<file path="config.mk">
export PLATFORM = asap7
export DESIGN_NAME = multi_cycle_control_unit
export DESIGN_NICKNAME = d
export VERILOG_FILES = /design/src/rtl/rv_ctrl_pkg.sv /design/src/rtl/rv_ctrl_decoder.sv /design/src/rtl/multi_cycle_control_unit.sv
export SDC_FILE = /design/constraint.sdc
export NUM_CORES = 1
export LEC_CHECK = 0
export ABC_AREA = 0
export BUFFER_PORTS_ARGS = -buffer_cell BUFx2_ASAP7_75t_R
export CORE_ASPECT_RATIO = 1.25
export CORE_MARGIN = 2.5
export CORE_UTILIZATION = 45
export CORNER = WC
export DETAILED_ROUTE_END_ITERATION = 10
export PLACE_DENSITY_LB_ADDON = 0.1
export SLEW_MARGIN = 20
export SYNTH_ARGS = -nofsm -noshare
export SYNTH_HDL_FRONTEND = slang
export SYNTH_SLANG_ARGS = --single-unit
</file>
<file path="constraint.sdc">
# times in ps, capacitances in fF
create_clock -name clk -period 480 [get_ports clk]
set_clock_uncertainty 10 [all_clocks]
set_input_delay 96 -clock clk [delete_from_list [all_inputs] [get_ports clk]]
set_output_delay 96 -clock clk [all_outputs]
set_load 2 [all_outputs]
</file>
<file path="src/rtl/rv_ctrl_pkg.sv">
// Shared types and constants for the multi-cycle RV32I control unit.
package rv_ctrl_pkg;

  // Control FSM states.
  typedef enum logic [2:0] {
    StFetch,
    StDecode,
    StExecute,
    StMem,
    StWb,
    StTrap
  } state_e;

  // Instruction class resolved by the decoder.
  typedef enum logic [3:0] {
    OpIllegal,
    OpR,
    OpI,
    OpLoad,
    OpStore,
    OpBranch,
    OpLui,
    OpAuipc,
    OpJal,
    OpJalr
  } op_class_e;

  // RV32I major opcodes.
  localparam logic [6:0] OP_TYPE_R     = 7'b0110011;
  localparam logic [6:0] OP_TYPE_I     = 7'b0010011;
  localparam logic [6:0] OP_TYPE_LOAD  = 7'b0000011;
  localparam logic [6:0] OP_TYPE_STORE = 7'b0100011;
  localparam logic [6:0] OP_TYPE_B     = 7'b1100011;
  localparam logic [6:0] OP_TYPE_LUI   = 7'b0110111;
  localparam logic [6:0] OP_TYPE_AUIPC = 7'b0010111;
  localparam logic [6:0] OP_TYPE_JAL   = 7'b1101111;
  localparam logic [6:0] OP_TYPE_JALR  = 7'b1100111;

  // funct7 values that matter for legality.
  localparam logic [6:0] F7_BASE = 7'b0000000;
  localparam logic [6:0] F7_ALT  = 7'b0100000;
  localparam logic [6:0] F7_MULDIV = 7'b0000001;

  // ALU control encodings: {mExt, instr[30], funct3}.
  localparam logic [4:0] ALU_ADD = 5'b00000;
  localparam logic [4:0] ALU_SUB = 5'b01000;

  // Register-file write-data source select.
  localparam logic [2:0] RFWD_ALU   = 3'b000;
  localparam logic [2:0] RFWD_LOAD  = 3'b001;
  localparam logic [2:0] RFWD_PC4   = 3'b010;
  localparam logic [2:0] RFWD_IMM   = 3'b011;
  localparam logic [2:0] RFWD_PCIMM = 3'b100;

endpackage

</file>
<file path="src/rtl/rv_ctrl_decoder.sv">
// Combinational instruction-field decode and legality check.
// RV32M_EN: when defined, R-type funct7=0000001 (M extension) is legal.
module rv_ctrl_decoder
  import rv_ctrl_pkg::*;
(
  input  logic [6:0] opcode,
  input  logic [2:0] funct3,
  input  logic [6:0] funct7,
  output op_class_e  op_class,
  output logic       legal,
  output logic       alu_src,
  output logic [2:0] rfwd_sel,
  output logic [4:0] alu_ctrl,
  output logic       is_jal,
  output logic       is_jalr
);

  // Classify the opcode and derive datapath fields; unknown encodings stay illegal.
  always_comb begin
    op_class = OpIllegal;
    legal    = 1'b0;
    alu_src  = 1'b0;
    rfwd_sel = RFWD_ALU;
    alu_ctrl = ALU_ADD;
    is_jal   = 1'b0;
    is_jalr  = 1'b0;
    case (opcode)
      OP_TYPE_R: begin
        op_class = OpR;
        if (funct7 == F7_BASE) begin
          legal    = 1'b1;
          alu_ctrl = {2'b00, funct3};
        end else if (funct7 == F7_ALT && (funct3 == 3'b000 || funct3 == 3'b101)) begin
          legal    = 1'b1;
          alu_ctrl = {2'b01, funct3};
        end
`ifdef RV32M_EN
        else if (funct7 == F7_MULDIV) begin
          legal    = 1'b1;
          alu_ctrl = {2'b10, funct3};
        end
`endif
      end
      OP_TYPE_I: begin
        op_class = OpI;
        alu_src  = 1'b1;
        // Only shifts carry funct7; SRAI is the sole user of bit 30.
        alu_ctrl = {1'b0, (funct3 == 3'b101) ? funct7[5] : 1'b0, funct3};
        if (funct3 == 3'b001)      legal = (funct7 == F7_BASE);
        else if (funct3 == 3'b101) legal = (funct7 == F7_BASE) || (funct7 == F7_ALT);
        else                       legal = 1'b1;
      end
      OP_TYPE_LOAD: begin
        op_class = OpLoad;
        alu_src  = 1'b1;
        rfwd_sel = RFWD_LOAD;
        legal    = (funct3 == 3'b000) || (funct3 == 3'b001) || (funct3 == 3'b010) ||
                   (funct3 == 3'b100) || (funct3 == 3'b101);
      end
      OP_TYPE_STORE: begin
        op_class = OpStore;
        alu_src  = 1'b1;
        legal    = (funct3 == 3'b000) || (funct3 == 3'b001) || (funct3 == 3'b010);
      end
      OP_TYPE_B: begin
        op_class = OpBranch;
        alu_ctrl = {2'b00, funct3};
        legal    = (funct3 != 3'b010) && (funct3 != 3'b011);
      end
      OP_TYPE_LUI: begin
        op_class = OpLui;
        rfwd_sel = RFWD_IMM;
        legal    = 1'b1;
      end
      OP_TYPE_AUIPC: begin
        op_class = OpAuipc;
        rfwd_sel = RFWD_PCIMM;
        legal    = 1'b1;
      end
      OP_TYPE_JAL: begin
        op_class = OpJal;
        rfwd_sel = RFWD_PC4;
        is_jal   = 1'b1;
        legal    = 1'b1;
      end
      OP_TYPE_JALR: begin
        op_class = OpJalr;
        alu_src  = 1'b1;
        rfwd_sel = RFWD_PC4;
        is_jalr  = 1'b1;
        legal    = (funct3 == 3'b000);
      end
      default: ;
    endcase
  end

endmodule

</file>
<file path="src/rtl/multi_cycle_control_unit.sv">
// Multi-cycle RV32I control unit: FETCH/DECODE/EXECUTE/MEM/WB/TRAP sequencer for a
// shared-bus datapath, with bus wait states, bus timeout, illegal-op trap and retire pulse.
// RV32M_EN: when defined, M-extension R-type instructions are accepted.
module multi_cycle_control_unit
  import rv_ctrl_pkg::*;
#(
  parameter int unsigned BUS_TIMEOUT = 16
) (
  input  logic        clk,
  input  logic        reset,
  input  logic [31:0] instrCode,
  input  logic        busReady,
  output logic        pcEn,
  output logic        irWe,
  output logic        busAddrSel,
  output logic        busRe,
  output logic        busWe,
  output logic        regFileWe,
  output logic        aluSrcMuxSel,
  output logic [4:0]  aluControl,
  output logic [2:0]  RFWDSrcMuxSel,
  output logic        branch,
  output logic        JAL,
  output logic        JALR,
  output logic        retire,
  output logic        trap
);

  // Width kept at least 1 so BUS_TIMEOUT=0 (timeout disabled) still elaborates.
  localparam int unsigned TO_W = (BUS_TIMEOUT > 0) ? $clog2(BUS_TIMEOUT + 1) : 1;

  state_e          state_q, state_d;
  logic [TO_W-1:0] cnt_q, cnt_d;
  logic            timeout_hit;

  op_class_e  dec_class;
  logic       dec_legal;
  logic       dec_alu_src;
  logic [2:0] dec_rfwd;
  logic [4:0] dec_alu;
  logic       dec_jal;
  logic       dec_jalr;
  logic       unused_instr;

  assign unused_instr = ^{instrCode[24:15], instrCode[11:7]};

  rv_ctrl_decoder u_decoder (
    .opcode   (instrCode[6:0]),
    .funct3   (instrCode[14:12]),
    .funct7   (instrCode[31:25]),
    .op_class (dec_class),
    .legal    (dec_legal),
    .alu_src  (dec_alu_src),
    .rfwd_sel (dec_rfwd),
    .alu_ctrl (dec_alu),
    .is_jal   (dec_jal),
    .is_jalr  (dec_jalr)
  );

  // Last permitted wait cycle: busReady here still succeeds, otherwise trap next.
  assign timeout_hit = (BUS_TIMEOUT != 0) && (cnt_q == TO_W'(BUS_TIMEOUT - 1));

  // State and timeout counter registers.
  always_ff @(posedge clk) begin
    if (reset) begin
      state_q <= StFetch;
      cnt_q   <= '0;
    end else begin
      state_q <= state_d;
      cnt_q   <= cnt_d;
    end
  end

  // Next-state, strobe and field decode; strobes are squashed while reset is high.
  always_comb begin
    state_d       = state_q;
    cnt_d         = cnt_q;
    pcEn          = 1'b0;
    irWe          = 1'b0;
    busAddrSel    = 1'b0;
    busRe         = 1'b0;
    busWe         = 1'b0;
    regFileWe     = 1'b0;
    branch        = 1'b0;
    retire        = 1'b0;
    trap          = 1'b0;
    aluSrcMuxSel  = 1'b0;
    RFWDSrcMuxSel = RFWD_ALU;
    aluControl    = ALU_ADD;
    JAL           = 1'b0;
    JALR          = 1'b0;

    if (state_q inside {StDecode, StExecute, StMem, StWb}) begin
      aluSrcMuxSel  = dec_alu_src;
      RFWDSrcMuxSel = dec_rfwd;
      aluControl    = dec_alu;
      JAL           = dec_jal;
      JALR          = dec_jalr;
    end

    unique case (state_q)
      StFetch: begin
        busRe = 1'b1;
        if (busReady) begin
          irWe    = 1'b1;
          state_d = StDecode;
        end else if (timeout_hit) begin
          state_d = StTrap;
        end else if (BUS_TIMEOUT != 0) begin
          cnt_d = cnt_q + TO_W'(1);
        end
      end
      StDecode: begin
        state_d = dec_legal ? StExecute : StTrap;
      end
      StExecute: begin
        case (dec_class)
          OpLoad, OpStore: state_d = StMem;
          OpBranch: begin
            branch  = 1'b1;
            pcEn    = 1'b1;
            retire  = 1'b1;
            state_d = StFetch;
          end
          default: begin
            regFileWe = 1'b1;
            pcEn      = 1'b1;
            retire    = 1'b1;
            state_d   = StFetch;
          end
        endcase
      end
      StMem: begin
        busAddrSel = 1'b1;
        if (dec_class == OpStore) busWe = 1'b1;
        else                      busRe = 1'b1;
        if (busReady) begin
          if (dec_class == OpStore) begin
            pcEn    = 1'b1;
            retire  = 1'b1;
            state_d = StFetch;
          end else begin
            state_d = StWb;
          end
        end else if (timeout_hit) begin
          state_d = StTrap;
        end else if (BUS_TIMEOUT != 0) begin
          cnt_d = cnt_q + TO_W'(1);
        end
      end
      StWb: begin
        regFileWe = 1'b1;
        pcEn      = 1'b1;
        retire    = 1'b1;
        state_d   = StFetch;
      end
      StTrap: begin
        trap = 1'b1;
      end
      default: begin
        state_d = StTrap;
      end
    endcase

    if (state_d != state_q) cnt_d = '0;

    if (reset) begin
      pcEn       = 1'b0;
      irWe       = 1'b0;
      busAddrSel = 1'b0;
      busRe      = 1'b0;
      busWe      = 1'b0;
      regFileWe  = 1'b0;
      branch     = 1'b0;
      retire     = 1'b0;
      trap       = 1'b0;
    end
  end

endmodule

</file>
Word level (Yosys, flattened, before mapping)
Cells that the tools add are included.
Storage, ports and cells
  bits in registers: 8
  output and inout bits: 20
Operators by class
  add/subtract/negate cells: 1
  eq/ne operators: 26
  mux-type cells: 49
  bitwise gates (word level): 2
  reduce and logical (&&, ||, !) cells: 20
Operators with widths (number)
  4-bit case mux with 9 select lines: 1
  1-bit 2-to-1 mux: 31
  7-bit by 6-bit == test with 1-bit output (second input constant): 4
  7-bit == test (second input constant): 3
  3-bit 2-to-1 mux: 6
  3-bit case mux with 6 select lines: 1
  5-bit case mux with 3 select lines: 1
  7-bit by 5-bit == test with 1-bit output (second input constant): 2
  3-bit == test (second input constant): 4
  3-bit case mux with 4 select lines: 1
  5-bit 2-to-1 mux: 2
  3-bit by 2-bit == test with 1-bit output (second input constant): 3
  4-bit by 3-bit == test with 1-bit output (second input constant): 2
  2-bit OR reduction: 4
  7-bit by 2-bit == test with 1-bit output (second input constant): 1
  7-bit zero test: 1
  1-bit case mux with 7 select lines: 1
  3-bit by 1-bit == test with 1-bit output (second input constant): 2
  3-bit zero test: 2
  1-bit logical OR: 6
  3-bit by 2-bit inequality test with 1-bit output (second input constant): 2
  3-bit OR reduction: 2
  5-bit by 1-bit adder with 5-bit output (second input constant): 1
  5-bit by 4-bit == test with 1-bit output (second input constant): 1
  other kinds (11): 14

Depth between registers and ports, before layout
Gate-level depths: netlist of run 1.
  word-level depth: 10
  depth in mapped cells: 8

By module
A second synthesis of run 1 with hierarchy kept.
Unflattened totals
  cells, all modules: 179
  area, all modules: 18.896 um2
By module, submodules not included
  multi_cycle_control_unit: times used 1, cells an instance 111, area an instance 12.233 um2, sequential area each 2.333 um2
  rv_ctrl_decoder: times used 1, cells an instance 68, area an instance 6.663 um2, sequential area each 0.000 um2

Worst setup path before layout of run 1
No wires, ideal clock.
  path kind: input port to flip-flop
  start point: input instrCode[2]
  end point: register cnt_q[0]
  data arrival time: 453.0 ps
  path slack: -9.9 ps
  stages on the path: 8
  buffers on the path: 2
  cells stage by stage: BUFx6f -> OR2x2 -> OR5x1 -> OR3x1 -> AND5x1 -> AOI21x1 -> OA211x2 -> BUFx6f
On the way
  longest elaborated chain between the ends: 8
  elaborated cells between the ends (all ways): 22
  classes of those cells: eq/ne: 12; mux: 7; reduce/logical: 3
RTL lines
  from (decl): RTL line multi_cycle_control_unit.sv:11  | input logic [31:0] instrCode,
  7-bit == test (tied with other cells): RTL line rv_ctrl_decoder.sv:27  | case (opcode)
  4-bit case mux with 9 select lines: RTL line rv_ctrl_decoder.sv:27
  4-bit by 3-bit == test with 1-bit output or 4-bit by 2-bit == test with 1-bit output (tied branches): RTL line multi_cycle_control_unit.sv:117, multi_cycle_control_unit.sv:138
  2-bit OR reduction or 3-bit 2-to-1 mux (tied branches): RTL line multi_cycle_control_unit.sv:117, multi_cycle_control_unit.sv:138
  2-bit 2-to-1 mux or 3-bit 2-to-1 mux (tied branches): RTL line multi_cycle_control_unit.sv:117, multi_cycle_control_unit.sv:137
  3-bit case mux with 6 select lines *: RTL line multi_cycle_control_unit.sv:101  | unique case (state_q)
  3-bit inequality test *: RTL line multi_cycle_control_unit.sv:165  | if (state_d != state_q) cnt_d = '0;
  2-bit OR reduction (no source line) *
  to (signal assigned): RTL line multi_cycle_control_unit.sv:70  | cnt_q <= cnt_d;
  to (decl): RTL line multi_cycle_control_unit.sv:33  | logic [TO_W-1:0] cnt_q, cnt_d;
Every way passes the cells marked *; elsewhere a longest branch is shown, timed or not.
A chain may end at the register's enable or synchronous reset.

Worst setup path after layout of run 1
  start point: register state_q[1]
  end point: output aluControl[3]
On the way
  longest elaborated chain between the ends: 3
  elaborated cells between the ends (all ways): 6
  classes of those cells: eq/ne: 4; mux: 1; reduce/logical: 1
RTL lines
  from (decl): RTL line multi_cycle_control_unit.sv:32  | state_e state_q, state_d;
  from (signal assigned): RTL line multi_cycle_control_unit.sv:66  | state_q <= StFetch;
  from (signal assigned): RTL line multi_cycle_control_unit.sv:69  | state_q <= state_d;
  3-bit by 1-bit == test with 1-bit output (tied with other cells): RTL line multi_cycle_control_unit.sv:93  | if (state_q inside {StDecode, StExecute, StMem, StWb}) begin
  4-bit nonzero test *: RTL line multi_cycle_control_unit.sv:93
  5-bit 2-to-1 mux *: RTL line multi_cycle_control_unit.sv:93
  to (decl): RTL line multi_cycle_control_unit.sv:20  | output logic [4:0] aluControl,
Marks and branches as above.

==> results.cfg, run 1 <==
[drt]
wire_per_inst_um = 1.814
wl_um = 506
drc = 0
routed-via-count = 1723
first_pass_iters = 2
wl_m2_um = 149
drt_iter0_markers = 33
avgViaCountPerCell = 6.176
antenna_left = 0
wl_m3_um = 278
topRoutingLayerUsed = M5
dr_wl_m4_um = 49

[global_route]
grt_start_max_net_pins = 11
grt_overflow_total = 0
grt_pass1_wl_um = 790
grt_pass1_vias = 1713
grt_use_total_pct = 4.655

[clocking]
cts.clk_slew.worst_paths_ps = 24
insertion_delay_ps = 54
cts_made_buffers = 3
cts_tree = built
cts_root_buf = BUFx2
clockBufferDepth = 2
clock_sinks = 8
htreeDepth = 1

[critical_path]
critPathLaunchType = flip-flop
rrSetupSlack_ps = 11
worstRegToRegCells = 9
path_class = flip-flop to output pin
rr_startpoint = state_q[1]
cp_data_required_time_ps = 374
critPathMaxFanout = 4
arrival_ps = 383
end_kind = output pin
r2r_end = cnt_q[3]

[layout]
n_antenna_cell = 0
layout.cells.non_filler = 279
final_util_pct = 65.15
areaGrowthSynthToFinish_pct = 37.05
register_area_um2 = 2.333
nets = 266
multi_input_area_um2 = 13.36
fillers = 241
final_cell_area_um2 = 24.70
drive_gt1_share_pct = 59.83

[sta]
finalWorstPathRequiredPeriod_ps = 488.6
hold_viol = 0
rsz0062_at_grt = yes
drv_slew = 0
fin_hold_ws_ps = 53.16
worst_pin_slew_ps = 68.39
final.period_utilization_pct = 101.8
fmax_mhz = 2047
fin_ws_ps = -8.574
fin_setup_tns_ps = -18.58
setup_viol_count_final = 5
slew_headroom_pct = 78.63

[placement]
pre_cts_slack_ps = -20.17
dpl.hpwl_um = 423.8
gp_congestion = 0.4770
dp_cells = 265
place_area_um2 = 22.45
io_buffers = 38

[min_path]
worstHoldEndpoint = state_q[2]
hp-start = reset
hp-class = primary input to flip-flop
hold_depth = 2

[synth]
yosys.cell_types.count = 29
yosysWarnings = 1
synthCells = 170
synthTopCellsByArea = DFFHQNx1 13%, AND2x2 7.3%, OA211x2 7.1%
synth_common_cells = 15 x AND2x2, 15 x INVx1, 12 x BUFx2
synthFlopType = DFFHQNx1
syn_area_per_cell_um2 = 0.1060
ys_seq_elements = 8
async_flop_share_pct = 0
yosysTopAreaCellShare_pct = 12.94
syn_area_um2 = 18.02
synth_top_area_cell = DFFHQNx1
yosysSeqAreaShare_pct = 12.94
synth_fp_nets = 205

[pwr]
ir_drop_mv = 1.504
p_leak_nw = 359.9
finalPower_mw = 0.06622
power_density_mw_per_mm2 = 2681

[floorplan]
die_height_um = 12.08
row_count = 25
die_area_um2 = 128.7
die_x_um = 10.66
pin_count = 55
core_um2 = 37.91
start_util_pct = 47.54

[run_status]
outcome = finished with violations
violations = setup timing

[flow_run]
cap_violations = 0
[critical path, stage by stage, from the launching register on]
cell and delay (ps):
DFFHQNx1 91, AND2x4 36, XNOR2x2 60, OA211x2 57, AND3x1 27, OA21x2 28
BUFx6f 27
[power by group]
| part | switching [mW] | internal [mW] | leakage [nW] |
|---|---|---|---|
| clock network | 0.00503 | 0.00496 | 2.83 |
| registers | 0.000662 | 0.0169 | 20.8 |
| logic | 0.0190 | 0.0192 | 336 |
[layout make-up]
type	instances	share of cell area (%)
Clock buffer	3	0.8855
Tap cell	50	5.903
Inverter	16	3.011
Timing Repair Buffer	75	26.51
Multi-Input combinational cell	126	54.07
Sequential cell	8	9.445
Tie cell	1	0.1771
[how the worst max path moves through the flow]
stage,start,end,slack [ps],cells past startpoint
CTS,state_q[1],aluControl[3],-12,6
global route,state_q[1],aluControl[3],-19,6
finish,state_q[1],aluControl[3],-9,6
detailed placement,instrCode[2],aluControl[2],-20,7
floorplan,instrCode[2],cnt_q[0],-3,8
global placement,instrCode[2],aluControl[2],-18,7
[registers in the layout, indices dropped and copies added (netlist names)]
name	count
state_q	3
cnt_q	5
[kinds of logic after synthesis]
kind of cell              count (synthesis)  synth area share [%]
other                                     1                0.2427
xor gates and xnor gates                  6                 5.340
buffers and inverters                    35                 14.48
and+or+nand+nor                          78                 40.78
AOI/OAI and AO/OA                        42                 26.21
DFF                                       8                 12.94
[layer usage]
metal / global-route usage, % / vias to the layer above
M2: 7.608 / 900
M5: 1.934 / 0
M1: - / 713
M6: 0 / 0
M3: 10.47 / 81
M4: 2.397 / 29
M7: 0 / -
[placed cells by master (no fill, tap or decap), types with 2 or more instances in the layout]
| cell | count |
|---|---|
| BUFx2 | 60 |
| AND2x2 | 14 |
| INVx1 | 13 |
| OA211x2 | 11 |
| NOR2x1 | 9 |
| AND3x1 | 9 |
| OA21x2 | 8 |
| NAND2x1 | 8 |
| AO21x1 | 8 |
| DFFHQNx1 | 8 |
| BUFx6f | 8 |
| BUFx3 | 8 |
| OR2x2 | 7 |
| AOI21x1 | 6 |
| OR3x1 | 6 |
| OAI21x1 | 5 |
| AND4x1 | 5 |
| INVx2 | 3 |
| XOR2x2 | 3 |
| OR4x1 | 3 |
| OR5x1 | 3 |
| XNOR2x2 | 3 |
| AND5x1 | 3 |
| OR4x2 | 2 |
| NAND2x2 | 2 |
| OR5x2 | 2 |
| AOI211x1 | 2 |
| BUFx12f | 2 |
[timing repair]
item / in CTS / in global routing
gates cloned: 0 / 0
setup endpoints to repair: 9 / 12
setup buffers: 5 / 6
hold buffers: 0 / 0
pin swaps: 9 / 12
gates resized for setup: 20 / 11
Note: power is estimated with default switching activity, not from simulation.
==> run 2: changes to the inputs <==
- RECOVER_POWER: not set -> 50
==> run 2 against run 1 <==
The flow still finishes with violations (setup timing). Sequential share of layout area barely moved. Fmax hardly changed. Register-to-register slack worse by 7 ps. Highest routed layer unchanged. Non-clock buffer count unchanged. Worst hold slack better by 0.17 ps. Die area did not move. Critical path depth unchanged. Sequential power about the same. Largest cell class unchanged. Setup slack better by 0.42 ps. Critical endpoint unchanged. Clock power fell by 0.4%.
==> results.cfg, run 2 (synthesized netlist as in run 1, its figures left out) <==
[clocking]
cts_root_buf = BUFx2
htreeDepth = 1
cts_tree = built
clock_sinks = 8
cts_made_buffers = 3
cts.clk_slew.worst_paths_ps = 23
insertion_delay_ps = 54
clockBufferDepth = 2

[drt]
routed-via-count = 1701
wire_per_inst_um = 1.806
avgViaCountPerCell = 6.097
drt_iter0_markers = 33
drc = 0
first_pass_iters = 3
wl_um = 504
antenna_left = 0

[critical_path]
worstRegToRegCells = 9
r2r_end = cnt_q[3]
cp_data_required_time_ps = 374
crit_path_max_incr_delay_ps = 91
rr_startpoint = state_q[1]
arrival_ps = 382
startpoint = state_q[1]
rrSetupSlack_ps = 3
critPathMaxFanout = 4
cp_slowest_cell = DFFHQNx1
end_kind = output pin
critPathLaunchType = flip-flop
crit_chain = AND2x4 -> XNOR2x2 -> OA211x2 -> AND3x1 -> OA21x2 -> BUFx6f
path_class = flip-flop to output pin

[floorplan]
die_area_um2 = 128.7
row_count = 25
pin_count = 55
core_um2 = 37.91
start_util_pct = 47.54
die_height_um = 12.08
die_x_um = 10.66

[layout]
final_cell_mix = 61 x BUFx2, 14 x AND2x2, 13 x INVx1
nets = 266
areaGrowthSynthToFinish_pct = 36.97
mostFrequentLayoutCell = BUFx2
multi_input_area_um2 = 13.36
drive_gt1_share_pct = 59.83
n_antenna_cell = 0
largest_reg_flops = 5
fillers = 242
top_register = cnt_q
top_regs = cnt_q (5), state_q (3)
register_area_um2 = 2.333
layout.cells.non_filler = 279

[min_path]
hp-start = reset
worstHoldEndpoint = state_q[2]
hp-class = primary input to flip-flop
hold_depth = 2

[sta]
rsz0062_at_grt = yes
slew_headroom_pct = 78.95
final.period_utilization_pct = 101.7
drv_slew = 0
fin_setup_tns_ps = -17.79
fin_ws_ps = -8.149
fmax_mhz = 2049
finalWorstPathRequiredPeriod_ps = 488.1
hold_viol = 0
worst_pin_slew_ps = 67.35
setup_viol_count_final = 5

[placement]
dpl.hpwl_um = 423.8
dp_cells = 265
io_buffers = 38
gp_congestion = 0.4770

[global_route]
grt_start_max_net_pins = 11
grt_pass1_wl_um = 790
grt_overflow_total = 0
grt_pass1_vias = 1713
grt_use_total_pct = 4.655

[run_status]
violations = setup timing
outcome = finished with violations

[pwr]
power_density_mw_per_mm2 = 2678
p_leak_nw = 359.1
ir_drop_mv = 1.493

[flow_run]
cap_violations = 0
run 2: power breakdown:
part	leakage (nW)	internal (mW)	switching, mW
Sequential	20.8	0.0169	0.000661
Clock	2.83	0.00496	0.00499
Combinational	336	0.0192	0.0190
Total	359	0.0412	0.0246
run 2: layout make-up:
class	instances	share of cell area, %
multi-input cells	126	54.11
repair buffers	75	26.46
flip-flops and latches	8	9.451
well taps	50	5.907
inverters	16	3.012
clock buffers	3	0.8860
tie cells	1	0.1772
run 2: repair_timing:
action | in CTS | in global routing
resized for setup | 20 | 11
setup endpoints to repair | 9 | 12
gates cloned | 0 | 0
hold buffers | 0 | 0
setup buffers | 5 | 6
pin swaps | 9 | 12
run 2: worst max-delay path by stage:
stage,slack (ps),to
finish,-8,aluControl[3]
global route,-19,aluControl[3]
CTS,-12,aluControl[3]
detailed placement,-20,aluControl[2]
global placement,-18,aluControl[2]
floorplan,-3,cnt_q[0]
run 2: routing by layer:
metal	wire length, um	global-route usage, %
M5	27	1.934
M6	0	0
M7	0	0
M2	149	7.608
M4	51	2.397
M3	276	10.47
run 2: critical path: cells and delay by family (launching register included):
family / cells / cell delay (ps)
flip-flops: 1 / 91
XOR/XNOR: 1 / 60
AND/OR/NAND/NOR: 2 / 64
AO/OA/AOI/OAI: 2 / 85
buffers and inverters: 1 / 27
run 2: metrics by stage:
| stage | hold WS (ps) | utilization [%] | area, um2 | setup WS [ps] | power [mW] |
|---|---|---|---|---|---|
| floorplan | 77.32 | - | 18.30 | -3.001 | 0.04359 |
| global placement | 114.7 | 59.23 | 22.45 | -17.72 | 0.05166 |
| detailed placement | 115.6 | 59.23 | 22.45 | -20.17 | 0.05195 |
| CTS | 52.57 | 62.81 | 23.81 | -11.63 | 0.06402 |
| global route | 52.93 | 65.12 | 24.68 | -18.93 | 0.06861 |
| finish | 53.33 | 65.12 | 24.68 | -8.149 | 0.06611 |
==> run 3: changes to the inputs <==
- ABC_AREA: 0 -> 1
==> run 3 against run 2 <==
The flow now finishes without violations. Routed wire length grew 0.20%. Register-to-register slack gained 8 ps. Flip-flop and latch count is the same. Sequential power grew 9.7%. First-iteration DRC count shrank 39%. Cell area grew 17%. Power grew 35%. Area after synthesis grew 12%. Combinational power grew 55%. Largest cell class unchanged. Largest power group unchanged.
==> results.cfg, run 3 <==
[drt]
antenna_left = 0
drt_iter0_markers = 20
routed-via-count = 1772
avgViaCountPerCell = 5.572
wl_um = 505
wire_per_inst_um = 1.588
first_pass_iters = 3
drc = 0

[pwr]
power_density_mw_per_mm2 = 3099
p_leak_nw = 382.2
ir_drop_mv = 0.9945
finalPower_mw = 0.08942

[layout]
mostFrequentLayoutCell = BUFx2
top_regs = cnt_q (5), state_q (3)
final_util_pct = 69.20
largest_reg_flops = 5
areaGrowthSynthToFinish_pct = 43.51
top_register = cnt_q
nets = 303
final_cell_mix = 57 x BUFx2, 31 x NOR2x1, 22 x INVx1
drive_gt1_share_pct = 48.50
n_antenna_cell = 0
fillers = 243

[global_route]
grt_pass1_wl_um = 792
grt_overflow_total = 0
grt_use_total_pct = 4.370
grt_pass1_vias = 1821
grt_start_max_net_pins = 10

[synth]
yosysWarnings = 1
yosysMostFrequentCell = NOR2x1
yosys.cell_types.count = 30
yosysTopAreaCellShare_pct = 14.36
ys_seq_elements = 8
synth_top_area_cell = NOR2x1
synthTopCellsByArea = NOR2x1 14%, DFFHQNx1 12%, NAND2x1 10%
synthCells = 189
async_flop_share_pct = 0
syn_area_per_cell_um2 = 0.1064
yosysSeqAreaShare_pct = 11.60
synthFlopType = DFFHQNx1
synth_fp_nets = 224
synth_common_cells = 33 x NOR2x1, 28 x INVx1, 24 x NAND2x1
syn_area_um2 = 20.11

[sta]
worst_pin_slew_ps = 86.68
rsz0062_at_grt = yes
fin_hold_ws_ps = 50.10
drv_slew = 0
hold_viol = 0
fmax_mhz = 2095
fin_ws_ps = 2.695
final.period_utilization_pct = 99.44
finalWorstPathRequiredPeriod_ps = 477.3
slew_headroom_pct = 72.91
setup_viol_count_final = 0

[min_path]
hp-class = primary input to flip-flop

[floorplan]
die_area_um2 = 136.9
die_height_um = 12.47
pin_count = 55
start_util_pct = 48.22
core_um2 = 41.70
row_count = 26
die_x_um = 10.98

[critical_path]
path_class = flip-flop to output pin
arrival_ps = 371
end_kind = output pin
critPathMaxFanout = 4
critPathLaunchType = flip-flop
cp_data_required_time_ps = 374

[clocking]
cts_made_buffers = 3
cts_tree = built
clock_sinks = 8
hold_buffers = 0
cts_root_buf = BUFx2
insertion_delay_ps = 56
clockBufferDepth = 2
htreeDepth = 1
cts.clk_slew.worst_paths_ps = 26

[placement]
io_buffers = 38
pre_cts_slack_ps = -20.98
dpl.hpwl_um = 436.5
gp_congestion = 0.4982

[flow_run]
cap_violations = 0

[run_status]
outcome = finished, final reports clean
[run 3: layout make-up]
class	count	area, um2	share of cell area (%)
multi-input cells	142	16.53	57.30
repair buffers	82	6.707	23.24
flip-flops and latches	8	2.333	8.085
well taps	52	1.516	5.255
inverters	30	1.502	5.205
clock buffers	3	0.2187	0.7580
tie cells	1	0.04374	0.1516
[run 3: worst max-delay path, cell delays in order (launching register included)]
cell,delay (ps)
DFFHQNx1,96
BUFx3,44
INVx1,22
AND3x4,45
AND2x4,32
AO32x1,41
BUFx3,33
[run 3: layer usage]
layer	vias up	wire length, um	GRT usage (%)
M5	0	27	1.273
M6	0	0	0
M7	-	0	0
M2	914	153	6.481
M3	74	283	10.97
M4	30	42	2.174
M1	754	-	-
[run 3: stage by stage]
stage	instance area [um2]	setup TNS (ps)	instances
floorplan	20.19	0	189
global placement	26.27	-81.65	302
detailed placement	26.27	-109.3	302
CTS	27.38	-2.487	313
global route	28.85	-15.88	318
finish	28.85	0	318
[run 3: report_power, final]
group | switching (mW) | internal, mW
Clock | 0.00540 | 0.00498
Combinational | 0.0332 | 0.0262
Sequential | 0.00133 | 0.0180
Total | 0.0399 | 0.0491
[run 3: cell families (layout without fill, tap and decap cells)]
group | count (synthesis) | after routing | share of synthesized area (%)
xor gates and xnor gates | 5 | 5 | 3.988
buffers and inverters | 38 | 115 | 10.73
DFF | 8 | 8 | 11.60
other | 1 | 1 | 0.2175
AOI/OAI and AO/OA | 26 | 26 | 14.36
and+or+nand+nor | 111 | 111 | 59.10
[run 3: worst paths after layout]
| path | startpoint | endpoint | slack (ps) | cells past startpoint |
|---|---|---|---|---|
| worst max-delay path | state_q[0] | retire | 3 | 6 |
| worst min register to register | cnt_q[4] | cnt_q[4] | 106 | 3 |
| worst min-delay path | reset | state_q[1] | 50 | 2 |
| worst max register to register | state_q[1] | cnt_q[3] | 12 | 10 |
[run 3: what timing repair did]
item | 4_1_cts | 5_1_grt
endpoints found under the hold margin | 0 | 0
pin swaps | 8 | 14
gates resized for setup | 11 | 32
setup buffers | 8 | 5
setup endpoints to repair | 9 | 12
